[config.mk]
export PLATFORM = ihp-sg13g2
export DESIGN_NAME = pwm_seq_ctrl
export DESIGN_NICKNAME = d
export VERILOG_FILES = /design/src/rtl/pwm_seq_pkg.sv /design/src/rtl/pwm_burst_gen.sv /design/src/rtl/pwm_seq_ctrl.sv
export SDC_FILE = /design/constraint.sdc
export NUM_CORES = 1
export LEC_CHECK = 0
export BUFFER_PORTS_ARGS = -buffer_cell sg13g2_buf_2
export CAP_MARGIN = 0
export CORE_ASPECT_RATIO = 1.25
export CORE_UTILIZATION = 61
export CTS_CLUSTER_SIZE = 8
export DETAILED_ROUTE_END_ITERATION = 8
export PLACE_DENSITY = 0.81
export SETUP_SLACK_MARGIN = 0.5
export SLEW_MARGIN = 10
export SYNTH_ARGS = -nofsm -noshare
export SYNTH_HDL_FRONTEND = slang
export SYNTH_SLANG_ARGS = --single-unit
[constraint.sdc]
create_clock -name i_clk -period 2.35 [get_ports i_clk]
set_input_delay 0.235 -clock i_clk [delete_from_list [all_inputs] [get_ports i_clk]]
set_output_delay 0.235 -clock i_clk [all_outputs]
set_load 0.05 [all_outputs]
[src/rtl/pwm_seq_pkg.sv]
// Shared types and constants for the PWM burst sequencer.
//   state_e     : sequencer FSM state encoding
//   FLD_*       : i_cfg_fld codes selecting which descriptor field a table write targets
package pwm_seq_pkg;

  typedef enum logic [2:0] {
    StIdle,
    StLoad,
    StRun,
    StGap,
    StDone
  } state_e;

  localparam logic [1:0] FLD_PERIOD = 2'd0;
  localparam logic [1:0] FLD_HIGH   = 2'd1;
  localparam logic [1:0] FLD_TIMES  = 2'd2;
  localparam logic [1:0] FLD_GAP    = 2'd3;

endpackage

[src/rtl/pwm_burst_gen.sv]
// Period/repetition counter and registered PWM output for one burst.
//   clk_i, rst_ni : clock, asynchronous active-low reset
//   load_i        : clear the period and repetition counters before a burst
//   run_i         : burst active this cycle (counters advance, pwm computed)
//   period_i      : cycles per PWM period
//   high_i        : high cycles at the start of each period
//   times_i       : number of periods in the burst
//   pwm_o         : registered PWM, one cycle behind the period counter
//   burst_end_o   : last cycle of the last period (combinational)
module pwm_burst_gen #(
  parameter int unsigned CNT_W   = 32,
  parameter int unsigned TIMES_W = 16
) (
  input  logic               clk_i,
  input  logic               rst_ni,
  input  logic               load_i,
  input  logic               run_i,
  input  logic [CNT_W-1:0]   period_i,
  input  logic [CNT_W-1:0]   high_i,
  input  logic [TIMES_W-1:0] times_i,
  output logic               pwm_o,
  output logic               burst_end_o
);

  logic [CNT_W-1:0]   pcnt_q, pcnt_d;
  logic [TIMES_W-1:0] tcnt_q, tcnt_d;
  logic               pwm_q, pwm_d;
  logic               pcnt_last, tcnt_last;

  assign pcnt_last   = (pcnt_q == period_i - CNT_W'(1));
  assign tcnt_last   = (tcnt_q == times_i - TIMES_W'(1));
  assign burst_end_o = run_i && pcnt_last && tcnt_last;
  assign pwm_o       = pwm_q;

  always_comb begin
    pcnt_d = pcnt_q;
    tcnt_d = tcnt_q;
    if (load_i) begin
      pcnt_d = '0;
      tcnt_d = '0;
    end else if (run_i) begin
      if (pcnt_last) begin
        pcnt_d = '0;
        tcnt_d = tcnt_q + TIMES_W'(1);
      end else begin
        pcnt_d = pcnt_q + CNT_W'(1);
      end
    end
    // high >= period keeps this true for every pcnt, high == 0 never
    pwm_d = run_i && (pcnt_q < high_i);
  end

  always_ff @(posedge clk_i or negedge rst_ni) begin
    if (!rst_ni) begin
      pcnt_q <= '0;
      tcnt_q <= '0;
      pwm_q  <= 1'b0;
    end else begin
      pcnt_q <= pcnt_d;
      tcnt_q <= tcnt_d;
      pwm_q  <= pwm_d;
    end
  end

endmodule

[src/rtl/pwm_seq_ctrl.sv]
// PWM burst sequencer: plays a table of burst descriptors {period, high, times, gap}.
// Optional feature: define PWM_SEQ_LOOP_EN to restart from segment 0 when i_loop is
// high at the end of the last segment; otherwise i_loop is ignored.
//   i_clk, i_rst_n : clock, asynchronous active-low reset
//   i_cfg_*        : descriptor table write port (usable in any state)
//   i_nseg         : number of segments to play (clamped to NSEG)
//   i_start        : start pulse, honoured in idle only
//   i_abort        : abort pulse, returns to idle without o_done
//   i_loop         : loop request (PWM_SEQ_LOOP_EN builds only)
//   o_busy, o_done : sequence active, one-cycle completion pulse
//   o_seg, o_pwm   : current segment index, PWM output
module pwm_seq_ctrl
  import pwm_seq_pkg::*;
#(
  parameter int unsigned NSEG    = 4,
  parameter int unsigned CNT_W   = 32,
  parameter int unsigned TIMES_W = 16,
  localparam int unsigned IdxW   = (NSEG > 1) ? $clog2(NSEG) : 1
) (
  input  logic             i_clk,
  input  logic             i_rst_n,
  input  logic             i_cfg_we,
  input  logic [IdxW-1:0]  i_cfg_idx,
  input  logic [1:0]       i_cfg_fld,
  input  logic [CNT_W-1:0] i_cfg_wdata,
  input  logic [IdxW:0]    i_nseg,
  input  logic             i_start,
  input  logic             i_abort,
  input  logic             i_loop,
  output logic             o_busy,
  output logic             o_done,
  output logic [IdxW-1:0]  o_seg,
  output logic             o_pwm
);

  localparam int unsigned NsegW = IdxW + 1;
  localparam logic [NsegW-1:0] NsegMax = NsegW'(NSEG);

  // Descriptor table
  logic [CNT_W-1:0]   period_tab_q [NSEG];
  logic [CNT_W-1:0]   period_tab_d [NSEG];
  logic [CNT_W-1:0]   high_tab_q   [NSEG];
  logic [CNT_W-1:0]   high_tab_d   [NSEG];
  logic [TIMES_W-1:0] times_tab_q  [NSEG];
  logic [TIMES_W-1:0] times_tab_d  [NSEG];
  logic [CNT_W-1:0]   gap_tab_q    [NSEG];
  logic [CNT_W-1:0]   gap_tab_d    [NSEG];

  // Active descriptor, only changed in StLoad
  logic [CNT_W-1:0]   act_period_q, act_period_d;
  logic [CNT_W-1:0]   act_high_q, act_high_d;
  logic [TIMES_W-1:0] act_times_q, act_times_d;
  logic [CNT_W-1:0]   act_gap_q, act_gap_d;

  state_e            state_q, state_d;
  logic [IdxW-1:0]   seg_q, seg_d;
  logic [CNT_W-1:0]  gcnt_q, gcnt_d;
  logic              busy_q, busy_d;
  logic              done_q, done_d;

  logic              loop_take;
  logic              burst_end;
  logic              gen_run;
  logic [NsegW-1:0]  nseg_eff;
  logic [NsegW-1:0]  seg_inc;
  state_e            step_state;
  logic [IdxW-1:0]   step_seg;

`ifdef PWM_SEQ_LOOP_EN
  assign loop_take = i_loop;
`else
  logic unused_loop;
  assign unused_loop = i_loop;
  assign loop_take   = 1'b0;
`endif

  assign o_busy = busy_q;
  assign o_done = done_q;
  assign o_seg  = seg_q;

  // Abort suppresses the run so the registered PWM drops on the abort edge
  assign gen_run = (state_q == StRun) && !i_abort;

  pwm_burst_gen #(
    .CNT_W  (CNT_W),
    .TIMES_W(TIMES_W)
  ) u_burst_gen (
    .clk_i      (i_clk),
    .rst_ni     (i_rst_n),
    .load_i     (state_q == StLoad),
    .run_i      (gen_run),
    .period_i   (act_period_q),
    .high_i     (act_high_q),
    .times_i    (act_times_q),
    .pwm_o      (o_pwm),
    .burst_end_o(burst_end)
  );

  // Table writes
  always_comb begin
    period_tab_d = period_tab_q;
    high_tab_d   = high_tab_q;
    times_tab_d  = times_tab_q;
    gap_tab_d    = gap_tab_q;
    if (i_cfg_we && (32'(i_cfg_idx) < NSEG)) begin
      unique case (i_cfg_fld)
        FLD_PERIOD: period_tab_d[i_cfg_idx] = i_cfg_wdata;
        FLD_HIGH:   high_tab_d[i_cfg_idx]   = i_cfg_wdata;
        FLD_TIMES:  times_tab_d[i_cfg_idx]  = i_cfg_wdata[TIMES_W-1:0];
        FLD_GAP:    gap_tab_d[i_cfg_idx]    = i_cfg_wdata;
      endcase
    end
  end

  // Where to go once the current segment (burst plus gap) is finished
  always_comb begin
    nseg_eff   = (i_nseg > NsegMax) ? NsegMax : i_nseg;
    seg_inc    = {1'b0, seg_q} + NsegW'(1);
    step_state = StDone;
    step_seg   = seg_q;
    if (seg_inc < nseg_eff) begin
      step_state = StLoad;
      step_seg   = seg_inc[IdxW-1:0];
    end else if (loop_take) begin
      step_state = StLoad;
      step_seg   = '0;
    end
  end

  always_comb begin
    state_d      = state_q;
    seg_d        = seg_q;
    gcnt_d       = gcnt_q;
    act_period_d = act_period_q;
    act_high_d   = act_high_q;
    act_times_d  = act_times_q;
    act_gap_d    = act_gap_q;

    case (state_q)
      StIdle: begin
        seg_d = '0;
        if (i_start && !i_abort) begin
          state_d = (nseg_eff == '0) ? StDone : StLoad;
        end
      end
      StLoad: begin
        act_period_d = period_tab_q[seg_q];
        act_high_d   = high_tab_q[seg_q];
        act_times_d  = times_tab_q[seg_q];
        act_gap_d    = gap_tab_q[seg_q];
        // Empty burst: decide from the table entry being loaded this cycle
        if ((period_tab_q[seg_q] == '0) || (times_tab_q[seg_q] == '0)) begin
          if (gap_tab_q[seg_q] != '0) begin
            state_d = StGap;
            gcnt_d  = '0;
          end else begin
            state_d = step_state;
            seg_d   = step_seg;
          end
        end else begin
          state_d = StRun;
        end
      end
      StRun: begin
        if (burst_end) begin
          if (act_gap_q != '0) begin
            state_d = StGap;
            gcnt_d  = '0;
          end else begin
            state_d = step_state;
            seg_d   = step_seg;
          end
        end
      end
      StGap: begin
        if (gcnt_q == act_gap_q - CNT_W'(1)) begin
          state_d = step_state;
          seg_d   = step_seg;
        end else begin
          gcnt_d = gcnt_q + CNT_W'(1);
        end
      end
      StDone: begin
        state_d = StIdle;
        seg_d   = '0;
      end
      default: begin
        state_d = StIdle;
        seg_d   = '0;
      end
    endcase

    // Abort wins over any end-of-burst or end-of-gap transition
    if (i_abort && (state_q != StIdle)) begin
      state_d = StIdle;
      seg_d   = '0;
    end

    busy_d = (state_d != StIdle);
    done_d = (state_d == StDone);
  end

  always_ff @(posedge i_clk or negedge i_rst_n) begin
    if (!i_rst_n) begin
      state_q      <= StIdle;
      seg_q        <= '0;
      gcnt_q       <= '0;
      busy_q       <= 1'b0;
      done_q       <= 1'b0;
      act_period_q <= '0;
      act_high_q   <= '0;
      act_times_q  <= '0;
      act_gap_q    <= '0;
      for (int unsigned i = 0; i < NSEG; i++) begin
        period_tab_q[i] <= '0;
        high_tab_q[i]   <= '0;
        times_tab_q[i]  <= '0;
        gap_tab_q[i]    <= '0;
      end
    end else begin
      state_q      <= state_d;
      seg_q        <= seg_d;
      gcnt_q       <= gcnt_d;
      busy_q       <= busy_d;
      done_q       <= done_d;
      act_period_q <= act_period_d;
      act_high_q   <= act_high_d;
      act_times_q  <= act_times_d;
      act_gap_q    <= act_gap_d;
      period_tab_q <= period_tab_d;
      high_tab_q   <= high_tab_d;
      times_tab_q  <= times_tab_d;
      gap_tab_q    <= gap_tab_d;
    end
  end

endmodule

# Word level (Yosys, flattened, before mapping)
# Index checks and enable logic that the tools add are counted.
[totals]
regBits = 648
input_bits = 45
output_inout_bits = 5
[classes]
n_addsub = 7
order_cmp = 6
eq_ne = 20
muxes = 51
bitwise = 2
reduce_logical = 28
[op_table]
columns = ["op", "count"]
rows = [
  ["$mux W32", 15],
  ["$bwmux W128", 3],
  ["$bmux W32 S2", 3],
  ["$mux W16", 6],
  ["$pmux W32 S3", 1],
  ["$add A32 B1 Y32 const B", 2],
  ["$bwmux W64", 1],
  ["$demux W32 S2", 1],
  ["$eq A32 B32 Y1", 2],
  ["$reduce_bool A32 Y1", 2],
  ["$sub A32 B1 Y32 const B", 2],
  ["$bmux W16 S2", 1],
  ["$demux W16 S2", 1],
  ["$logic_not A32 Y1", 1],
  ["$lt A32 B32 Y1", 1],
  ["$mux W3", 10],
  ["$add A16 B1 Y16 const B", 1],
  ["$eq A16 B16 Y1", 1],
  ["$logic_not A16 Y1", 1],
  ["$sub A16 B1 Y16 const B", 1],
  ["$mux W2", 7],
  ["$pmux W3 S4", 1],
  ["$reduce_and A2 Y1", 5],
  ["$ne A3 B3 Y1 const B", 3],
  ["24 further kinds", 42],
]

# Depth between registers and ports, before layout
# Gate-level depths: netlist (run 1).
[depth]
depth_word = 10
ltp_mapped = 17
ltp_nobuf = 10

# By module
# A second synthesis (run 1) with hierarchy kept.
[unflattened]
cells_unflattened = 2664
area_unflattened_um2 = 59576.5
[modules_own_cells]
columns = ["mod", "instances", "cells_each", "area_each_um2"]
rows = [
  ["pwm_seq_ctrl", 1, 1971, 50407.1],
  ["pwm_burst_gen", 1, 693, 9169.4],
]

# Worst setup path after synthesis (run 1)
# OpenSTA, ideal clock, no wires.
[synth_path]
path_kind = "register to register"
start = "register seg_q[0] (netlist: o_seg[0])"
end = "register gcnt_q[22]"
setup_time_ps = 119
t_arrival_ps = 2150
slack_ps = 82
stages_incl_launch_ff = 15
path_buffers = 5
synth_period_minus_slack_ps = 2268
path_cell_list = "dfrbpq_1 buf_1 buf_1 mux4_1 nor4_1 nand4_1 o21ai_1 buf_1 and2_1 nand2_1 and2_2 and2_2 buf_8 buf_16 a21o_1"
[synth_between]
elab_chain_cells = 8
word_cells_on_any_way = 17
[synth_rtl]
columns = ["element", "line_no", "text"]
rows = [
  ["from (decl)", "pwm_seq_ctrl.sv:56", "logic [IdxW-1:0] seg_q, seg_d;"],
  ["from (signal assigned)", "pwm_seq_ctrl.sv:222", "seg_q <= seg_d;"],
  ["$not A2 Y3 (not written as such) *", "pwm_seq_ctrl.sv:152, pwm_seq_ctrl.sv:153", ""],
  ["$bmux W32 S2 / $bmux W16 S2 (equally long branches)", "pwm_seq_ctrl.sv:152", "if ((period_tab_q[seg_q] == '0) || (times_tab_q[seg_q] == '0)) begin"],
  ["$mux W32 (not written as such) / $mux W16 (equally long branches) (2 in series)", "pwm_seq_ctrl.sv:152", ""],
  ["$logic_not A32 Y1 / $logic_not A16 Y1 (equally long branches)", "pwm_seq_ctrl.sv:152", ""],
  ["$logic_or A1 B1 Y1", "pwm_seq_ctrl.sv:152", ""],
  ["$ne A2 B2 Y1 (no source line)", "--", ""],
  ["$reduce_and A6 Y1 (no source line) *", "--", ""],
  ["to (signal assigned)", "pwm_seq_ctrl.sv:223", "gcnt_q <= gcnt_d;"],
  ["to (decl)", "pwm_seq_ctrl.sv:57", "logic [CNT_W-1:0] gcnt_q, gcnt_d;"],
]
# Every way passes the cells marked *; elsewhere a longest branch is shown, timed or not. The select of a mux whose other input is x is not followed.
# A chain may end at the register's enable or synchronous reset.

# Worst setup path after layout (run 1)
[layout_path]
start = "register seg_q[0] (netlist: o_seg[0])"
end = "register gcnt_q[21]"
# The elaborated chain is that of the path after synthesis.

==> flow_metrics.env, run 1 <==
export IMPL_pin_count=50
export IMPL_tightest_slew_ps=693
export IMPL_endpoint_kind="flip-flop"
export IMPL_cpPeakStageDelay_ps=280
export IMPL_final_common_cell="dfrbpq_1"
export IMPL_place_ws_ps=-328
export IMPL_worst_clock_skew_ps=12.1
export IMPL_violations="max-fanout violations, negative setup slack"
export IMPL_synth_warnings=1
export IMPL_antenna_cells=0
export IMPL_power_mw=37.5
export IMPL_clockBufferDepth=3
export IMPL_gr_total_overflow=0
export IMPL_wl_metal2_um=65700
export IMPL_rsz0062_at_grt="yes"
export IMPL_ys_types=38
export IMPL_syn_avg_cell_area_um2=21.7
export IMPL_cts_tree="built"
export IMPL_nFillCells=3686
export IMPL_cts_buffers=98
export IMPL_dr_pass1_iters=5
export IMPL_final_util=0.700
export IMPL_drtAntennaViolNets=0
export IMPL_syn_nets=2814
export IMPL_status="complete, but fails checks"
export IMPL_finalSetupViolCount=39
export IMPL_gp_congestion=0.511
export IMPL_crit_chain="buf_16 > buf_8 > mux4_1 > nor4_2 > nand4_1 > o21ai_1 > buf_4 > and2_1 > nand2_2 > and2_2 > and2_2 > buf_8 > a21o_1"
export IMPL_r2r_setup_slack_ps=-180
export IMPL_start_util=0.616
export IMPL_cp_slowest_cell="dfrbpq_2"
export IMPL_hold_path_class="input pin to flip-flop"
export IMPL_crit_type="flip-flop to flip-flop"
export IMPL_finalNetCount=3124
export IMPL_r2r_start="o_seg[0]"
export IMPL_core_um2=97500
export IMPL_route_detailed_drc=0
export IMPL_wl_metal4_um=9320
export IMPL_placed_cells=2914
export IMPL_hold_violations=0
export IMPL_layout_setup_ws_ps=-183
export IMPL_wl_per_cell_um=40.5
export IMPL_cp_start_kind="flip-flop"
export IMPL_grt_pass1_wl_um=185000
export IMPL_numPortBuffers=48
export IMPL_slew_headroom=0.724
export IMPL_dieArea_um2=122000
export IMPL_clock_fmax_mhz=395
export IMPL_hp_start="i_cfg_wdata[13]"
export IMPL_clkTransAtPathRegs_ps=20
export IMPL_synth_area_um2=60100
export IMPL_taps=0
export IMPL_first_iter_violations=1956
export IMPL_p_per_area_nw_per_um2=549
export IMPL_ir_drop_v=0.0119
export IMPL_whs_path_depth=2
export IMPL_wl_metal3_um=50100
export IMPL_rows=92
export IMPL_setup_tns_ps=-5670
export IMPL_grt_antenna_before_repair=0
export IMPL_syn_to_final_growth_pct=13.5
export IMPL_grt_max_degree=17
export IMPL_worstReg2RegEnd="gcnt_q[21]"
export IMPL_clkLatencyLatePin_ps=340
export IMPL_die_y_um=386
export IMPL_fanout_violations=1
export IMPL_maxSlewViolCount=0
export IMPL_required_ps=2570
export IMPL_drive_above_1_share=0.120
export IMPL_arrival_ps=2750
export IMPL_fin_crit_sh=1.08
export IMPL_hpwl_um=87800
export IMPL_ys_flop_type="dfrbpq_1"
export IMPL_vias=24164
export IMPL_ys_seq_elements=647
export IMPL_r2r_cells=13
export IMPL_final_cells=3093
export IMPL_clock_root_buffer="buf_16"
export IMPL_postCtsHoldBufs=0
export IMPL_grt_pass1_vias=23938
export IMPL_grt_usage=0.130
export IMPL_htree_levels=4
export IMPL_yosysSeqAreaShare=0.528
export IMPL_clock_sinks=647
export IMPL_viasPerCell=7.81
export IMPL_period_minus_slack_ps=2530
export IMPL_syn_inst=2769
export IMPL_routed_wl_um=125000
export IMPL_die_w_um=316
export IMPL_final_cell_mix="dfrbpq_1 (640), mux2_1 (556), buf_1 (376), o21ai_1 (148), buf_16 (136)"
export IMPL_p_leak_nw=2460
export IMPL_maxCapViolations=0
export IMPL_critPathMaxFanout=8
export IMPL_whs_endpoint="period_tab_q[45]"
[how the worst max path moves through the flow]
stage,start,end,slack [ps],depth (start not counted)
3_3_place_gp,o_seg[0],gcnt_q[14],-280,13
3_5_place_dp,act_gap_q[2],o_busy,-330,10
6_report,o_seg[0],gcnt_q[21],-180,13
5_1_grt,o_seg[0],gcnt_q[20],-270,13
2_1_floorplan,act_gap_q[0],gcnt_q[22],210,16
4_1_cts,o_seg[0],gcnt_q[20],-140,13
[timing repair]
action                     4_1_cts  5_1_grt
setup endpoints to repair       86       86
pin swaps                       54       26
setup buffers                   39       26
resized for setup               88       38
[flip-flops by register name (all words and copies together) (netlist names)]
signal / count
period_tab_q: 128
o_busy: 1
act_period_q: 32
times_tab_q: 64
o_done: 1
o_seg: 2
act_gap_q: 32
act_times_q: 16
gcnt_q: 32
u_burst_gen.tcnt_q: 16
high_tab_q: 128
act_high_q: 32
u_burst_gen.pcnt_q: 32
state_q: 2
gap_tab_q: 128
u_burst_gen.pwm_o: 1
[worst max-delay path, delay by kind of cell, from the launching register on]
family          cells  cell delay (ps)
simple gates        6              910
buf+inv             4              530
compound gates      2              400
flops               1              280
mux                 1              270
[Yosys cell counts, types with 15 or more instances]
cell      count  area (µm²)
dfrbpq_1    647       31700
mux2_1      556       10100
buf_1       244        1770
o21ai_1     148        1340
mux4_1      112        4270
nand2_1      99         719
nor2_1       94         682
inv_1        74         403
nand3_1      70         635
nor3_1       66         599
nand4_1      57         621
a21oi_1      56         508
buf_2        53         481
nor4_1       51         555
nand2b_1     47         426
a21o_1       41         521
nor2b_1      39         354
xnor2_1      36         523
xor2_1       33         479
buf_4        32         464
nand3b_1     26         330
and2_1       25         227
a22oi_1      22         239
or2_1        21         191
or4_1        20         290
or3_1        18         229
a221oi_1     15         218
buf_8        15         354
[power breakdown]
part	internal, mW	switching, mW
Combinational	3.86	3.28
Clock	6.97	3.37
Sequential	18.5	1.44
[per-stage QoR]
stage | hold WS (ps) | area (µm²)
after floorplan | 290 | 60200
after global placement | 308 | 61400
after detailed placement | 309 | 61400
after CTS | 53.8 | 67600
after global routing | 50.1 | 68200
final | 125 | 68200
[routing by layer]
| metal | GRT usage | share of wire | up-vias |
|---|---|---|---|
| Metal1 | - | - | 11174 |
| Metal2 | 0.334 | 0.52 | 11802 |
| Metal3 | 0.186 | 0.40 | 1168 |
| Metal4 | 0.0130 | 0.074 | 20 |
| Metal5 | 0.000540 | 0.0016 | - |
[logic make-up (layout without fill, tap and decap cells)]
| kind of cell | after synthesis | after routing | synth area share |
|---|---|---|---|
| buf+inv | 421 | 745 | 0.0601 |
| xor+xnor | 69 | 69 | 0.0167 |
| compound gates | 283 | 283 | 0.0473 |
| simple gates | 681 | 681 | 0.110 |
| mux | 668 | 668 | 0.239 |
| flops | 647 | 647 | 0.528 |
[cell type report]
class	instances	area (µm²)	share of cell area
Clock buffer	113	5130	0.0751
Multi-Input combinational cell	1701	25100	0.368
Inverter	74	403	0.00590
Timing Repair Buffer	557	5880	0.0862
Clock inverter	1	5.44	0.0000798
Sequential cell	647	31700	0.465
(Power assumes the default switching activity.)
==> inputs of run 2 (changes only) <==
--- a/config.mk
+++ b/config.mk
@@ -9,6 +9,7 @@
 export CAP_MARGIN = 0
 export CORE_ASPECT_RATIO = 1.25
 export CORE_UTILIZATION = 61
+export CTS_CLUSTER_DIAMETER = 30
 export CTS_CLUSTER_SIZE = 8
 export DETAILED_ROUTE_END_ITERATION = 8
 export PLACE_DENSITY = 0.81
==> constraint.sdc (replaced) <==
create_clock -name i_clk -period 2.35 [get_ports i_clk]
set_input_delay 0.47 -clock i_clk [delete_from_list [all_inputs] [get_ports i_clk]]
set_output_delay 0.47 -clock i_clk [all_outputs]
set_load 0.05 [all_outputs]
==> run 2 against run 1 <==
- the flow still finishes with violations (max-fanout violations, negative setup slack)
- sequential power about the same
- maximum frequency decreased by 3.4%
- hold slack improved by 180 ps
- clock power increased by 66%
- sequential share of layout area decreased by 3.0 points
- setup slack got worse by 90 ps
- count of clock-buffer cells in the layout increased by 95
- register-to-register slack got worse by 90 ps
- final cell count increased by 6.1%
- clock skew increased by 4.6 ps
- wire length increased by 22%
- first-iteration DRC count increased by 48%
==> flow_metrics.env, run 2 (synthesis results as in run 1) <==
export IMPL_maxCapViolations=0
export IMPL_worstReg2RegEnd="u_burst_gen.tcnt_q[3]"
export IMPL_start_util=0.616
export IMPL_p_per_area_nw_per_um2=618
export IMPL_clock_sinks=647
export IMPL_drtAntennaViolNets=0
export IMPL_period_minus_slack_ps=2620
export IMPL_fanout_violations=1
export IMPL_core_um2=97500
export IMPL_dr_pass1_iters=5
export IMPL_pin_count=50
export IMPL_nFillCells=3148
export IMPL_endpoint_kind="flip-flop"
export IMPL_p_leak_nw=2330
export IMPL_cpPeakStageDelay_ps=230
export IMPL_finalNetCount=3247
export IMPL_drive_above_1_share=0.162
export IMPL_biggestRegsByFlops="gap_tab_q (128), high_tab_q (128), period_tab_q (128)"
export IMPL_rsz0062_at_grt="yes"
export IMPL_worst_clock_skew_ps=16.7
export IMPL_antenna_cells=0
export IMPL_clock_fmax_mhz=381
export IMPL_final_util=0.748
export IMPL_status="complete, but fails checks"
export IMPL_syn_to_final_growth_pct=21.3
export IMPL_route_detailed_drc=0
export IMPL_postCtsHoldBufs=0
export IMPL_whs_path_depth=2
export IMPL_placed_cells=2916
export IMPL_maxSlewViolCount=0
export IMPL_cts_tree="built"
export IMPL_grt_max_degree=17
export IMPL_finalSetupViolCount=85
export IMPL_vias=27195
export IMPL_dieArea_um2=122000
export IMPL_hpwl_um=87300
export IMPL_r2r_start="act_period_q[0]"
export IMPL_first_iter_violations=2895
export IMPL_ir_drop_v=0.0133
export IMPL_hold_violations=0
export IMPL_grt_usage=0.153
export IMPL_fin_crit_sh=1.12
export IMPL_numPortBuffers=48
export IMPL_slew_headroom=0.749
export IMPL_wl_metal2_um=75400
export IMPL_clkLatencyLatePin_ps=400
export IMPL_cp_slowest_cell="a221oi_1"
export IMPL_gr_total_overflow=0
export IMPL_htree_levels=5
export IMPL_wl_metal4_um=19800
export IMPL_violations="max-fanout violations, negative setup slack"
export IMPL_cts_buffers=176
export IMPL_tightest_slew_ps=629
export IMPL_crit_type="flip-flop to flip-flop"
export IMPL_seq_area_um2=31700
export IMPL_cp_start_kind="flip-flop"
export IMPL_crit_chain="nor4_2 > buf_2 > buf_2 > nand4_1 > a221oi_1 > o21ai_1 > nor4_2 > nand4_1 > nor2_2 > buf_2 > buf_8 > buf_8 > nand2_2 > buf_8 > o21ai_1 > a21oi_1"
export IMPL_final_cell_mix="dfrbpq_1 (638), mux2_1 (556), buf_1 (406), buf_16 (210), o21ai_1 (148)"
export IMPL_final_cells=3283
export IMPL_rows=92
export IMPL_whs_endpoint="high_tab_q[56]"
export IMPL_hold_path_class="input pin to flip-flop"
export IMPL_clock_root_buffer="buf_16"
export IMPL_crit_path_start="act_period_q[0]"
export IMPL_die_w_um=316
export IMPL_critPathMaxFanout=6
export IMPL_routed_wl_um=152000
export IMPL_taps=0
export IMPL_multi_input_area_um2=25200
export IMPL_grt_antenna_before_repair=0
export IMPL_die_y_um=386
export IMPL_grt_pass1_vias=25666
export IMPL_required_ps=2600
export IMPL_r2r_setup_slack_ps=-270
export IMPL_clkTransAtPathRegs_ps=20
export IMPL_hp_start="i_cfg_wdata[24]"
export IMPL_arrival_ps=2870
export IMPL_gp_congestion=0.491
export IMPL_viasPerCell=8.28
export IMPL_grt_pass1_wl_um=214000
export IMPL_wl_metal3_um=56700
export IMPL_wl_per_cell_um=46.4
export IMPL_clockBufferDepth=4
export IMPL_layout_setup_ws_ps=-272
export IMPL_final_common_cell="dfrbpq_1"
export IMPL_r2r_cells=16
==> run 2: changes by cell type in the layout (fill, tap and decap cells not counted), moves of 9 or more <==
cell    delta
inv_1     +19
buf_16    +74
buf_2     +16
inv_4      +9
buf_8     +19
inv_2     +22
buf_1     +30
==> run 2: stage by stage <==
stage / hold slack [ps] / worst slack [ps] / cell area (µm²) / total power, mW / setup TNS (ps)
after floorplan: 290 / 208 / 60200 / 24.7 / 0
after global placement: 308 / -177 / 61300 / 26.1 / -4570
after detailed placement: 309 / -304 / 61300 / 26.5 / -5830
after CTS: 248 / 27.0 / 72300 / 43.9 / 0
after global routing: 230 / -381 / 72900 / 46.0 / -22820
final: 307 / -272 / 72900 / 45.1 / -15220
==> run 2: worst max-delay path, delay by kind of cell, from the launching register on <==
kind                   cells  cell delay, ps
AOI/OAI and AO/OA          4             640
buffers and inverters      6             680
DFF                        1             190
and+or+nand+nor            6             950
==> run 2: worst max path at each step <==
stage                                        end  slack (ps)
after floorplan                       gcnt_q[22]         210
after global placement                 gcnt_q[6]        -180
after detailed placement              gcnt_q[28]        -300
after CTS                              gcnt_q[6]          30
after global routing      u_burst_gen.pcnt_q[19]        -380
final                      u_burst_gen.tcnt_q[3]        -270
==> run 2: area by class of cell <==
type	instances	share of cell area
timing repair buffer	602	0.0860
clock inverter	51	0.00500
multi-input combinational	1701	0.346
sequential	647	0.435
inverter	74	0.00555
clock buffer	208	0.122
==> run 2: timing repair <==
| item | CTS | global route |
|---|---|---|
| setup buffers | 79 | 29 |
| endpoints found under the setup margin | 95 | 96 |
| pin swaps | 67 | 42 |
| gates cloned | 0 | 0 |
| resized for setup | 126 | 46 |
==> run 2: metal layers <==
metal,global-route usage,vias up,share of wire
Metal1,-,11496,-
Metal5,0,-,0.0022
Metal2,0.400,13389,0.50
Metal3,0.204,2243,0.37
Metal4,0.0290,67,0.13
==> run 2: power by group <==
part / switching [mW] / internal [mW] / total [mW]
Sequential: 1.65 / 18.6 / 20.2
Combinational: 3.83 / 3.96 / 7.79
Clock: 4.85 / 12.2 / 17.1
Total: 10.3 / 34.7 / 45.1
